===== src/rtl/i2c_slave.sv =====
// i2c_slave: write-only I2C slave that holds the NCO configuration.
//
// Bus protocol: START, address byte (SLAVE_ADDR + W), control byte, then an
// optional payload of FREQ_BYTES or DUTY_BYTES bytes, MSB first.
// Control byte: [0] enable, [2:1] wave, [3] target (1 = frequency, 0 = duty),
// [7:4] ignored. A full payload is committed to its output register in a
// single cycle. A partial payload, address mismatch or read request leaves
// the outputs untouched. The slave never drives SDA.
//
// Ports:
//   clk        system clock, all logic on the rising edge
//   reset      synchronous active-high reset
//   scl, sda   I2C bus inputs, asynchronous to clk, oversampled
//   enable     NCO enable
//   wave       waveform select
//   frequency  NCO frequency word (8*FREQ_BYTES bits)
//   duty_cycle duty-cycle word (8*DUTY_BYTES bits)
module i2c_slave #(
    parameter logic [6:0] SLAVE_ADDR = 7'h6A,
    parameter int         FREQ_BYTES = 8,
    parameter int         DUTY_BYTES = 2
) (
    input  logic                    clk,
    input  logic                    reset,
    input  logic                    scl,
    input  logic                    sda,
    output logic                    enable,
    output logic [1:0]              wave,
    output logic [8*FREQ_BYTES-1:0] frequency,
    output logic [8*DUTY_BYTES-1:0] duty_cycle
);

    localparam int FW   = 8 * FREQ_BYTES;
    localparam int DW   = 8 * DUTY_BYTES;
    localparam int MAXB = (FREQ_BYTES > DUTY_BYTES) ? FREQ_BYTES : DUTY_BYTES;
    localparam int CW   = $clog2(MAXB + 1);

    typedef enum logic [2:0] {IDLE, ADDR, CTRL, DATA, IGNORE} state_t;

    state_t        state, state_next;
    logic [2:0]    scl_sr, sda_sr;     // [0],[1] synchronizer, [2] history
    logic [3:0]    bit_cnt, bit_cnt_next;
    logic [CW-1:0] byte_cnt, byte_cnt_next;
    logic [7:0]    shift_reg;
    logic          target_freq;
    logic [FW-1:0] freq_shadow;
    logic [DW-1:0] duty_shadow;

    logic       scl_rise, start_det, stop_det, sda_bit;
    logic       byte_done, ack_slot;
    logic [7:0] new_byte;
    logic       bit_shift, ctrl_load;
    logic       freq_shift, duty_shift, freq_commit, duty_commit;

    // START/STOP require SCL high on both the synchronized and history
    // samples, so an SDA edge racing an SCL edge is never taken for one.
    assign sda_bit   = sda_sr[1];
    assign scl_rise  = scl_sr[1] & ~scl_sr[2];
    assign start_det = scl_sr[1] & scl_sr[2] & ~sda_sr[1] &  sda_sr[2];
    assign stop_det  = scl_sr[1] & scl_sr[2] &  sda_sr[1] & ~sda_sr[2];

    // Byte currently completing: the 8th sampled bit joins the 7 already held.
    assign new_byte  = {shift_reg[6:0], sda_bit};
    assign byte_done = scl_rise && (bit_cnt == 4'd7);
    assign ack_slot  = scl_rise && (bit_cnt == 4'd8);

    always_ff @(posedge clk) begin
        if (reset) state <= IDLE;
        else       state <= state_next;
    end

    always_comb begin
        state_next    = state;
        bit_cnt_next  = bit_cnt;
        byte_cnt_next = byte_cnt;
        bit_shift     = 1'b0;
        ctrl_load     = 1'b0;
        freq_shift    = 1'b0;
        duty_shift    = 1'b0;
        freq_commit   = 1'b0;
        duty_commit   = 1'b0;
        if (start_det) begin
            state_next    = ADDR;
            bit_cnt_next  = '0;
            byte_cnt_next = '0;
        end else if (stop_det) begin
            state_next    = IDLE;
            bit_cnt_next  = '0;
            byte_cnt_next = '0;
        end else if (scl_rise && (state == ADDR || state == CTRL || state == DATA)) begin
            bit_cnt_next = (bit_cnt == 4'd8) ? 4'd0 : bit_cnt + 4'd1;
            bit_shift    = (bit_cnt != 4'd8);
            unique case (state)
                ADDR: begin
                    if (ack_slot)
                        state_next = (shift_reg[7:1] == SLAVE_ADDR && !shift_reg[0]) ? CTRL : IGNORE;
                end
                CTRL: begin
                    ctrl_load = byte_done;
                    if (ack_slot) begin
                        state_next    = DATA;
                        byte_cnt_next = '0;
                    end
                end
                DATA: begin
                    if (byte_done) begin
                        byte_cnt_next = byte_cnt + 1'b1;
                        if (target_freq) begin
                            freq_shift = 1'b1;
                            if (byte_cnt == CW'(FREQ_BYTES - 1)) begin
                                freq_commit = 1'b1;
                                state_next  = IGNORE;
                            end
                        end else begin
                            duty_shift = 1'b1;
                            if (byte_cnt == CW'(DUTY_BYTES - 1)) begin
                                duty_commit = 1'b1;
                                state_next  = IGNORE;
                            end
                        end
                    end
                end
                default: ;
            endcase
        end
    end

    always_ff @(posedge clk) begin
        if (reset) begin
            scl_sr      <= 3'b111;
            sda_sr      <= 3'b111;
            bit_cnt     <= '0;
            byte_cnt    <= '0;
            shift_reg   <= '0;
            target_freq <= 1'b0;
            freq_shadow <= '0;
            duty_shadow <= '0;
            enable      <= 1'b0;
            wave        <= 2'b00;
            frequency   <= '0;
            duty_cycle  <= '0;
        end else begin
            scl_sr   <= {scl_sr[1:0], scl};
            sda_sr   <= {sda_sr[1:0], sda};
            bit_cnt  <= bit_cnt_next;
            byte_cnt <= byte_cnt_next;
            if (start_det) begin
                shift_reg   <= '0;
                freq_shadow <= '0;
                duty_shadow <= '0;
            end else if (bit_shift) begin
                shift_reg <= new_byte;
            end
            if (ctrl_load) begin
                enable      <= new_byte[0];
                wave        <= new_byte[2:1];
                target_freq <= new_byte[3];
            end
            if (freq_shift)  freq_shadow <= {freq_shadow[FW-9:0], new_byte};
            if (duty_shift)  duty_shadow <= {duty_shadow[DW-9:0], new_byte};
            if (freq_commit) frequency   <= {freq_shadow[FW-9:0], new_byte};
            if (duty_commit) duty_cycle  <= {duty_shadow[DW-9:0], new_byte};
        end
    end

endmodule


===== config.mk =====
export PLATFORM = asap7
export DESIGN_NAME = i2c_slave
export DESIGN_NICKNAME = d
export VERILOG_FILES = /design/src/rtl/i2c_slave.sv
export SDC_FILE = /design/constraint.sdc
export NUM_CORES = 1
export LEC_CHECK = 0
export BUFFER_PORTS_ARGS = -buffer_cell BUFx2_ASAP7_75t_R
export CORE_MARGIN = 1
export CORE_UTILIZATION = 53
export CORNER = TC
export DETAILED_ROUTE_END_ITERATION = 8
export GPL_TIMING_DRIVEN = 0
export HOLD_SLACK_MARGIN = 8.0
export PLACE_DENSITY_LB_ADDON = 0.08
export SLEW_MARGIN = 40
export SYNTH_ARGS = -nofsm -noshare
export SYNTH_HDL_FRONTEND = slang
export SYNTH_SLANG_ARGS = --single-unit

===== constraint.sdc =====
# times in ps, capacitances in fF
create_clock -name clk -period 320 [get_ports clk]
set_input_delay 32 -clock clk [delete_from_list [all_inputs] [get_ports clk]]
set_output_delay 32 -clock clk [all_outputs]
set_load 5 [all_outputs]

Word level (Yosys, flattened, before mapping)
Index checks and enable logic that the tools add are counted.
- logic and storage cells: 114
- output and inout port bits: 83
- bits in registers: 173
- bits of input ports: 4
- reduce and logical (&&, ||, !) cells: 18
- $add $sub $neg: 2
- bitwise logic cells: 9
- equal/unequal tests: 19
- mux-type cells: 52
- operators by type and width (kind ; count):
    2-to-1 mux 56 bit ; 2
    2-to-1 mux 1 bit ; 36
    2-to-1 mux 3 bit ; 7
    2-to-1 mux 8 bit ; 2
    != test 4 bit, second input constant ; 4
    AND reduction 7 bit ; 2
    2-to-1 mux 4 bit ; 3
    != test 5 x 4 -> 1 bit, second input constant ; 2
    case mux 3 bit (3 select lines) ; 1
    adder 4 x 1 -> 4 bit, second input constant ; 2
    == test 4 x 3 -> 1 bit, second input constant ; 2
    case mux 4 bit (2 select lines) ; 1
    == test 7 bit, second input constant ; 1
    AND 1 bit ; 6
    == test 3 x 2 -> 1 bit, second input constant ; 2
    != test 2 bit, second input constant ; 3
    != test 3 x 2 -> 1 bit, second input constant ; 2
    nonzero test 2 bit ; 3
    nonzero test 3 bit ; 2
    nonzero test 5 bit ; 1
    == test 4 x 1 -> 1 bit, second input constant ; 1
    == test 4 bit, second input constant ; 1
    logical AND 1 bit ; 4
    AND reduction 4 bit ; 1
    other kinds (6) ; 9

Longest topological paths before layout
Gate-level depths: netlist of run 1.
- word-level depth: 9
- depth in mapped cells: 9

Least setup slack after synthesis of run 1
No wires, ideal clock.
- kind: register to register
- from: reg bit_cnt[3]
- to: reg frequency[10]
- path buffers: 3
- stages on the path, launching flop included: 9
- period minus slack after synthesis: 325.7 ps
- setup time: 20.2 ps
- path slack: -5.7 ps
- data required time: 299.8 ps
- arrival time: 305.5 ps
- cells stage by stage: DFFHQNx1 INVx1 OR4x1 OR5x1 BUFx3 NOR2x2 BUFx3 BUFx2 OA211x2
- longest elaborated chain between the ends: 7
- RTL lines (element ; RTL line ; text):
    start, declared ; 42 ; logic [3:0] bit_cnt, bit_cnt_next;
    start signal, assigned ; 145 ; bit_cnt <= bit_cnt_next;
    == test 4 x 3 -> 1 bit ; 64 ; assign byte_done = scl_rise && (bit_cnt == 4'd7);
    logical AND 1 bit ; 64 ;
    2-to-1 mux 1 bit ; 106 ; if (byte_done) begin
    2-to-1 mux 1 bit ; 93 ; unique case (state)
    2-to-1 mux 1 bit ; 90 ; end else if (scl_rise && (state == ADDR || state == CTRL || state == DATA)) begin
    2-to-1 mux 1 bit ; 86 ; end else if (stop_det) begin
    2-to-1 mux 1 bit ; 82 ; if (start_det) begin
    end signal, assigned ; 161 ; if (freq_commit) frequency <= {freq_shadow[FW-9:0], new_byte};
    end, declared ; 29 ; output logic [8*FREQ_BYTES-1:0] frequency,
Every way passes these cells.
A chain may end at the register's enable or synchronous reset.

Worst setup path in the final report of run 1
- from: reg state[1]
- to: reg frequency[53]
- longest elaborated chain between the ends: 7
- elaborated cells between the ends (all ways): 10
- classes of those cells: 3 x eq/ne; 4 x mux; 3 x reduce/logical
- RTL lines (element ; RTL line ; text):
    start, declared ; 40 ; state_t state, state_next;
    start signal, assigned ; 69 ; else state <= state_next;
    == test 3 x 1 -> 1 bit / == test 3 x 2 -> 1 bit (equally long branches) ; 90 ;
    logical OR 1 bit (2 in series) ; 90 ;
    logical AND 1 bit ; 90 ;
    2-to-1 mux 1 bit (*) ; 90 ;
    2-to-1 mux 1 bit (*) ; 86 ;
    2-to-1 mux 1 bit (*) ; 82 ;
Mark *: on every way between the ends. The rest lies on a longest branch, timed or not.

==> out/results.txt, run 1 <==
Num rows: 51
R2r startpoint: state[1]
I/O pins: 87
Status: complete, no violations
Cells after Synth: 737
Slew headroom: 73.6%
Mapped Area: 103 sq um
CP Max Fanout: 10
Layout cell share with drive strength beyond 1: 42.0%
WL/cell: 1.99 um
RSZ-0062 raised after global routing: true
Peak supply drop: 4.31 mV
Largest register FFs: 64
Die Wd: 15.9 um
CTS root buf: BUFx4
Post-layout instance area: 120 sq um
Most frequent cell after synthesis: DFFHQNx1
Placed inst area: 112 sq um
Place WS: -44.2 ps
Die Height: 15.9 um
Inserted Diodes: 0
CTS tree: done
Avg Inst Size Synth: 0.139 sq um
Period utilisation layout: 98.9%
Tot GR Track Use: 9.64%
Post-synth ARST share: 0%
Maximum number of pins on one net before global-route repair: 17
Pins Over Slew Limit: 0
Core Box Area: 191 sq um
Post-synth top area share: 49.1%
Worst skew pair latency: 85 ps
Final hold vios: 0
Gr ovfl total: 0
Fmax: 3.16 GHz
Most common library cells after synthesis: 173 x DFFHQNx1, 105 x INVx1, 86 x OA211x2, 85 x NAND2x1, 69 x AND2x2
Pwr/cell area: 10100 mW/mm^2
Hold Path Sink: scl_sr[0]
Pwr Total: 1.22 mW
Crit path required time: 397 ps
Area Growth Syn to Fin: 17.3%
Crit path DAT: 394 ps
Reg-to-reg endpoint: frequency[53]
1st-iter DRT viols: 141
Total Die Area: 253 sq um
Remaining DRCs: 0
Hold Path Origin: reset
Vias post-DR: 6757
Final Wtd Congestion: 0.543
Worst setup margin: 3.38 ps
# H-tree levels: 4
Clock transition at the registers of the reported paths: 17 ps
Vias in the first global route: 6413
Synth warnings: 1
Worst slew pin tran: 84.5 ps
Synth cell types: 28
Registers with the most flip-flops: frequency x64, freq_shadow x56, duty_cycle x16
First-pass GRT wire length: 3.10 mm
R2R depth: 8
Fill cells: 1003
Pre-antenna DRT Iters: 4
Top_reg_cell synth: DFFHQNx1
Dpl hpwl: 1.41 mm
Worst hold path class: in2reg
Via density: 6.90
Top cells by area, synth: DFFHQNx1 49%, OA211x2 9.8%, OAI22x1 9.2%
Reg with most FFs: frequency
Startpoint Class: register
Worst Path Class, Setup: reg2reg
Hold Crit Depth: 4
Post-synthesis sequential area ratio: 49.1%
Flop and latch count out of synthesis: 173
Final setup fails: 0
R2R Setup Slk: 3 ps
Leakage power: 126 nW
Tmin final: 317 ps
Clock sinks: 173
Total Nets Final: 868
Post-synth top area cell: DFFHQNx1
Starting Density: 53.7%
Max Root-Sink Buffers: 2
Syn_nets: 741
Number of buffers created by CTS: 17
Input/output buffers: 86
Routed wire length: 1.95 mm
Antenna violation net count after detailed routing: 0
Crit. End Element: register
Clock Skew: 5.81 ps
Max Cap Viol: 0
==> routing by layer <==
layer	vias to the layer above	global-route usage [%]	wire length (um)	share of wire [%]
M7	-	0	0	0
M6	0	0	0	0
M5	0	3.01	63	3.2
M4	69	2.45	135	6.9
M3	289	19.7	967	50
M2	3669	21.9	780	40
M1	2730	-	-	-
==> cell type report <==
type | count | area, sq um | share of cell area (%)
Buffer | 57 | 4.94 | 4.10
Clock buffer | 19 | 4.01 | 3.33
Sequential cell | 173 | 50.4 | 41.9
Timing Repair Buffer | 108 | 8.08 | 6.71
Clock inverter | 13 | 1.85 | 1.54
Multi-Input combinational cell | 402 | 43.6 | 36.2
Inverter | 105 | 4.59 | 3.81
Tap cell | 102 | 2.97 | 2.47
==> stage by stage <==
step,cells,utilization [%],hold slack [ps],TNS [ps]
after floorplan,737,-,42.1,-134
after detailed placement,925,58.6,46.9,-3561
final,979,63.0,15.5,0
after global routing,979,63.0,8.93,-115
after CTS,976,62.7,12.2,0
after global placement,925,58.6,46.8,-3334
==> power breakdown <==
part	internal (mW)	switching, mW	leakage, nW
Sequential	0.641	0.000991	37.8
Combinational	0.0104	0.0206	80.2
Clock	0.285	0.261	7.53
Total	0.937	0.283	126
==> cell families (layout without fill, tap and decap cells) <==
kind of cell / Yosys count / in the layout / synth area share, %
xor+xnor: 2 / 2 / 0.312
simple gates: 213 / 213 / 18.7
buf+inv: 162 / 302 / 8.71
flops: 173 / 173 / 49.1
compound gates: 187 / 187 / 23.1
==> cells in the final DEF, fill, tap and decap left out, types with 2 or more instances in the layout <==
cell          count
INVx6             3
AND3x1           14
OR5x1             3
OR4x1             3
BUFx10           17
BUFx3            22
BUFx2           135
AOI21x1           2
OAI21x1           2
OA21x2            5
NAND2x1          85
DFFHQNx1        173
NOR2x1            6
BUFx6f            6
OR2x2             6
OA211x2          86
OR3x1            15
AND5x1            3
CKINVDCx5p33      3
AND2x2           69
AOI211x1         10
AO21x1           16
INVx1           105
OAI22x1          65
INVx3             6
AND4x1            3
NOR3x1            2
==> how the worst max path moves through the flow <==
stage                          start       endpoint  slack (ps)
after detailed placement  bit_cnt[3]   frequency[6]         -44
after CTS                 bit_cnt[0]  duty_cycle[8]           4
after global routing        state[2]  frequency[52]          -5
after global placement    bit_cnt[3]   frequency[6]         -42
after floorplan           bit_cnt[3]  frequency[10]          -3
final                       state[1]  frequency[53]           3
==> critical path: stages (launching register included) <==
cell and delay [ps]:
DFFHQNx1 66, OR3x1 41, OR5x1 55, BUFx6f 25, NOR2x2 20, BUFx6f 30, BUFx12f 23, NAND2x1 9
OA211x2 35
==> what timing repair did <==
item / CTS / global route
resized for setup: 16 / 5
hold buffers: 8 / 0
hold endpoints to repair: 3 / 0
pin swaps: 2 / 1
setup buffers: 11 / 3
endpoints found under the setup margin: 133 / 112
Note: power is estimated with default switching activity, not from simulation.
==> run 2: changes to the inputs <==
--- a/config.mk
+++ b/config.mk
@@ -10,9 +10,9 @@
 export CORE_UTILIZATION = 53
 export CORNER = TC
 export DETAILED_ROUTE_END_ITERATION = 8
-export GPL_TIMING_DRIVEN = 0
 export HOLD_SLACK_MARGIN = 8.0
 export PLACE_DENSITY_LB_ADDON = 0.08
+export REMOVE_ABC_BUFFERS = 1
 export SLEW_MARGIN = 40
 export SYNTH_ARGS = -nofsm -noshare
 export SYNTH_HDL_FRONTEND = slang
==> out/results.txt, run 2 (synthesized netlist as in run 1, its figures left out) <==
Status: finished with violations
Failing checks: negative setup slack
Vias post-DR: 6610 (-2.2%)
Final hold vios: 0 (unchanged)
Num rows: 51 (unchanged)
Worst hold-check slack: 16.8 ps (+1.25 ps)
Max Cap Viol: 0 (unchanged)
Reg with most FFs: frequency
Top Metal Used: M5
Antenna violation net count after detailed routing: 0 (unchanged)
Worst skew pair latency: 84 ps (about the same)
Worst Path Class, Setup: reg2reg
Crit path required time: 396 ps (about the same)
Clock Skew: 5.19 ps (-0.621 ps)
Worst setup margin: -2.50 ps (-5.88 ps)
Pwr/cell area: 10500 mW/mm^2 (+3.7%)
First-pass GRT wire length: 2.83 mm (-8.6%)
Layout cell share with drive strength beyond 1: 40.2% (-1.8 points)
Via density: 6.97 (+1.0%)
WL/cell: 1.92 um (-3.5%)
Dpl hpwl: 1.21 mm (-14%)
Period utilisation layout: 101% (+1.8 points)
Post-Layout Cell Count: 948 (-3.2%)
1st-iter DRT viols: 196 (+39%)
I/O pins: 87 (unchanged)
Total Die Area: 253 sq um (unchanged)
Registers with the most flip-flops: frequency x64, freq_shadow x56, duty_cycle x16
Total Nets Final: 837 (-3.6%)
Largest register FFs: 64 (unchanged)
Clock sinks: 173 (unchanged)
M2 Routed Length: 732 um (-6.2%)
Fmax: 3.10 GHz (-1.8%)
Routed wire length: 1.82 mm (-6.6%)
Pins Over Slew Limit: 0 (unchanged)
Peak supply drop: 3.79 mV (-12%)
Maximum number of pins on one net before global-route repair: 53 (+36)
CP Max Fanout: 7 (-3)
Number of buffers created by CTS: 17 (unchanged)
Placed inst area: 111 sq um (-0.69%)
Final Wtd Congestion: 0.547 (+0.72%)
Pre-antenna DRT Iters: 4 (unchanged)
Commonest cells after routing, fill and taps aside: 173 x DFFHQNx1, 104 x INVx1, 95 x BUFx2, 86 x OA211x2, 82 x NAND2x1
Post-layout instance area: 120 sq um (-0.23%)
Cells after DPL: 899 (-2.8%)
Gr ovfl total: 0 (unchanged)
Worst slew pin tran: 122 ps (+38.0 ps)
Remaining DRCs: 0 (unchanged)
Most common cell after layout, fill and taps aside: DFFHQNx1
Tmin final: 323 ps (+5.88 ps)
Vias in the first global route: 6115 (-4.6%)
Input/output buffers: 86 (unchanged)
CTS tree: done
Slew headroom: 61.7% (-12 points)
# H-tree levels: 4 (unchanged)
RSZ-0062 raised after global routing: true
Die Height: 15.9 um (unchanged)
Clock transition at the registers of the reported paths: 17 ps (about the same)
Leakage power: 130 nW (+3.5%)
Crit path DAT: 398 ps (+5 ps)
Die Wd: 15.9 um (unchanged)
Worst hold path class: in2reg
Tot GR Track Use: 8.56% (-1.1 points)
Routed M3 length: 903 um (-6.6%)
Core Box Area: 191 sq um (unchanged)
Crit. End Element: register
Startpoint Class: register
Inserted Diodes: 0 (unchanged)
Starting Density: 53.7% (unchanged)
Max Root-Sink Buffers: 2 (unchanged)
Area Growth Syn to Fin: 17.1%
CTS root buf: BUFx4
Final setup fails: 10 (+10)
WL M4: 125 um (-7.4%)
==> run 2: cell count changes in the layout (fill, tap and decap cells not counted), sizes merged <==
cell     delta
INV         -3
BUF        -26
CKINVDC     -2
==> run 2: worst max-delay path, cell delays in order, from the launching register on <==
cell	delay (ps)
DFFHQNx1	55
INVx1	13
OR4x1	44
OR5x2	69
NOR2x2	34
BUFx6f	29
BUFx16f	21
NAND2x2	7
OA211x2	36
==> run 2: power breakdown <==
part | leakage (nW) | internal (mW) | switching [mW]
Sequential | 37.8 | 0.642 | 0.00126
Combinational | 83.6 | 0.00828 | 0.0192
Clock | 8.51 | 0.342 | 0.248
==> run 2: layout make-up <==
cell class,instances,area [sq um]
clock buffer,24,5.04
sequential,173,50.4
clock inverter,8,0.977
fill,1013,70.9
multi-input combinational,402,43.5
tap,102,2.97
timing repair buffer,134,12.7
inverter,105,4.62
==> run 2: path summary, 6_finish.rpt <==
path                        end  cells past startpoint  slack, ps  startpoint
hold / removal        sda_sr[0]                      4         17       reset
setup / recovery  frequency[22]                      8         -3  bit_cnt[3]
hold reg to reg       scl_sr[1]                      1         42   scl_sr[0]
setup reg to reg  frequency[22]                      8         -3  bit_cnt[3]
==> run 2: stage by stage <==
step	TNS [ps]	util [%]	power, mW	setup slack (ps)
floorplan	-73099	-	0.682	-592
global placement	0	58.2	0.690	0.819
detailed placement	-3.23	58.2	0.691	-1.85
CTS	-3.45	61.6	1.27	-1.26
global route	-129	62.9	1.28	-8.05
finish	-12.9	62.9	1.26	-2.50
==> run 2: routing by layer <==
layer / vias to the layer above / global-route usage [%]
M1: 2668 / -
M2: 3612 / 20.0
M3: 258 / 16.7
M4: 72 / 2.46
M5: 0 / 2.70
M6: 0 / 0
M7: - / 0
==> run 2: repair_timing <==
item | CTS | global route
hold buffers | 8 | 0
resized for setup | 1 | 12
cloned | 0 | 5
pin swaps | 4 | 7
setup buffers | 0 | 4
endpoints found under the hold margin | 11 | 0
endpoints found under the setup margin | 20 | 99
==> run 3: changes to the inputs <==
--- a/config.mk
+++ b/config.mk
@@ -5,9 +5,10 @@
 export SDC_FILE = /design/constraint.sdc
 export NUM_CORES = 1
 export LEC_CHECK = 0
+export ABC_AREA = 1
 export BUFFER_PORTS_ARGS = -buffer_cell BUFx2_ASAP7_75t_R
 export CORE_MARGIN = 1
-export CORE_UTILIZATION = 53
+export CORE_UTILIZATION = 54
 export CORNER = TC
 export DETAILED_ROUTE_END_ITERATION = 8
 export HOLD_SLACK_MARGIN = 8.0
==> out/results.txt, run 3 <==
R2R Setup Slk: 9 ps (+11 ps)
Gr ovfl total: 0 (unchanged)
Input/output buffers: 86 (unchanged)
Crit path required time: 393 ps (-3 ps)
Flop and latch count out of synthesis: 173 (unchanged)
Area of the multi-input gates: 64.6 sq um (+49%)
Pre-antenna DRT Iters: 4 (unchanged)
Vias post-DR: 7567 (+14%)
Layout cell share with drive strength beyond 1: 29.1% (-11 points)
1st-iter DRT viols: 101 (-48%)
Leakage power: 141 nW (+8.8%)
Remaining DRCs: 0 (unchanged)
Avg Inst Size Synth: 0.133 sq um (-4.8%)
CTS root buf: BUFx4
Final core occ: 62.4% (-0.51 points)
Pins Over Slew Limit: 0 (unchanged)
Status: complete, no violations
Post-layout instance area: 145 sq um (+20%)
Clock Skew: 6.99 ps (+1.79 ps)
Starting Density: 55.0% (+1.3 points)
Max Root-Sink Buffers: 2 (unchanged)
Top_reg_cell synth: DFFHQNx1
Max Cap Viol: 0 (unchanged)
Peak supply drop: 3.58 mV (-5.6%)
Area Growth Syn to Fin: 13.4%
RSZ-0062 raised after global routing: false
Registers with the most flip-flops: frequency x64, freq_shadow x56, duty_cycle x16
Slew headroom: 47.2% (-15 points)
Synth cell types: 30 (+7.1%)
Period utilisation layout: 97.3% (-3.5 points)
Worst hold path class: in2reg
Die Height: 17.4 um (+9.1%)
WL/cell: 1.70 um (-11%)
Most frequent cell after synthesis: INVx1
Top cells by area, synth: DFFHQNx1 40%, AOI21x1 12%, NAND3x1 9.1%
Crit. End Element: register
Die Wd: 17.4 um (+9.1%)
Post-synth ARST share: 0% (unchanged)
CP Max Fanout: 29 (+22)
Clock transition at the registers of the reported paths: 20 ps (+4 ps)
Vias in the first global route: 6997 (+14%)
Placed inst area: 134 sq um (+21%)
Hold Path Origin: reset
Commonest cells after routing, fill and taps aside: 174 x INVx1, 173 x DFFHQNx1, 136 x AOI21x1, 95 x BUFx2, 88 x NAND2x1
Inserted Diodes: 0 (unchanged)
Clock sinks: 173 (unchanged)
Final hold vios: 0 (unchanged)
Final setup fails: 0 (-10)
Worst slew pin tran: 169 ps (+46.5 ps)
Number of buffers created by CTS: 17 (unchanged)
M2 Routed Length: 848 um (+16%)
WL M4: 105 um (-16%)
Pwr/cell area: 8940 mW/mm^2 (-15%)
Largest register FFs: 64 (unchanged)
First-pass GRT wire length: 3.29 mm (+16%)
Critical path startpoint: bit_cnt[0]
Worst Path Class, Setup: reg2reg
Most common library cells after synthesis: 175 x INVx1, 173 x DFFHQNx1, 136 x AOI21x1, 95 x NAND2x1, 72 x NAND3x1
Tot GR Track Use: 8.20% (-0.35 points)
Num rows: 56 (+9.8%)
Fill cells: 1221 (+21%)
Reg with most FFs: frequency
Core Box Area: 232 sq um (+21%)
R2r startpoint: bit_cnt[0]
Fmax: 3.21 GHz (+3.6%)
Synth warnings: 1 (unchanged)
# H-tree levels: 4 (unchanged)
Total area of sequential cells: 50.4 sq um (unchanged)
I/O pins: 87 (unchanged)
Post-synth top area cell: DFFHQNx1
Total Nets Final: 1055 (+26%)
Post-synthesis sequential area ratio: 39.6% (-9.6 points)
Final Wtd Congestion: 0.525 (-4.0%)
Via density: 6.44 (-7.6%)
Worst hold-check slack: 12.5 ps (-4.33 ps)
Mapped Area: 128 sq um (+24%)
Dpl hpwl: 1.31 mm (+7.9%)
Crit path DAT: 384 ps (-14 ps)
CTS tree: done
Antenna violation net count after detailed routing: 0 (unchanged)
Post-synth top area share: 39.6% (-9.6 points)
Maximum number of pins on one net before global-route repair: 72 (+36%)
Most common cell after layout, fill and taps aside: INVx1
Routed wire length: 2.00 mm (+9.7%)
Routed M3 length: 1.00 mm (+11%)
Cells after Synth: 962 (+31%)
Total Die Area: 302 sq um (+19%)
Worst skew pair latency: 86 ps (+2 ps)
Tmin final: 311 ps (-11.2 ps)
Startpoint Class: register
==> run 3: cell types whose count changed in the layout (fill, tap and decap cells not counted), moves of 10 or more <==
cell / before / now
AND2x2: 69 / 21
INVx1: 104 / 174
OAI21x1: 2 / 68
OA21x2: 5 / 53
AOI211x1: 10 / 0
OR3x1: 15 / 2
NAND3x2: 0 / 11
NAND2x2: 3 / 48
OA211x2: 86 / 1
AOI21x1: 2 / 136
OAI22x1: 65 / 0
NAND3x1: 1 / 61
==> run 3: power by group <==
group | internal, mW | total (mW) | switching (mW)
Clock | 0.359 | 0.612 | 0.253
Combinational | 0.0107 | 0.0395 | 0.0287
Sequential | 0.641 | 0.642 | 0.000839
==> run 3: final timing paths <==
kind         cells after the start            end
max                             10  frequency[44]
min reg2reg                      1      sda_sr[1]
max reg2reg                     10  frequency[44]
min                              5         enable
==> run 3: worst max-delay path, stage by stage, from the launching register on <==
cell and delay (ps):
DFFHQNx1 56, INVx1 19, NAND2x1 21, NOR2x1 25
NAND2x1 24, NOR2x1 15, AND2x4 25, BUFx6f 25
BUFx10 36, NAND3x1 25, AOI21x1 14
==> run 3: per-layer routing <==
metal | share of wire, % | track usage (%) | vias to the layer above
M7 | 0 | 0 | -
M6 | 0 | 0 | 0
M5 | 2.1 | 2.21 | 0
M4 | 5.3 | 2.22 | 58
M3 | 50 | 16.6 | 219
M2 | 42 | 19.0 | 4089
M1 | - | - | 3201
==> run 3: metrics by stage <==
step | setup slack [ps] | instances | setup TNS (ps) | power, mW
CTS | 3.96 | 1168 | 0 | 1.30
detailed placement | 14.4 | 1128 | 0 | 0.700
floorplan | -736 | 899 | -84074 | 0.680
global route | 1.86 | 1175 | 0 | 1.32
global placement | 19.5 | 1128 | 0 | 0.700
finish | 8.74 | 1175 | 0 | 1.29
==> run 3: final cells by class <==
type | instances | area share [%]
clock inverter | 7 | 0.625
tap | 112 | 2.26
inverter | 179 | 5.49
clock buffer | 24 | 3.65
sequential | 173 | 34.9
multi-input combinational | 547 | 44.6
timing repair buffer | 133 | 8.47
==> run 3: repair_timing <==
action	CTS	global route
hold buffers	9	0
endpoints found under the hold margin	20	0
resized for setup	0	24
setup buffers	0	4
endpoints found under the setup margin	0	80
==> run 3: cells by family after synthesis <==
logic type	count (synthesis)	share of synthesized area (%)
compound gates	271	23.9
buf+inv	242	11.3
xor+xnor	1	0.126
simple gates	275	25.1
flops	173	39.6
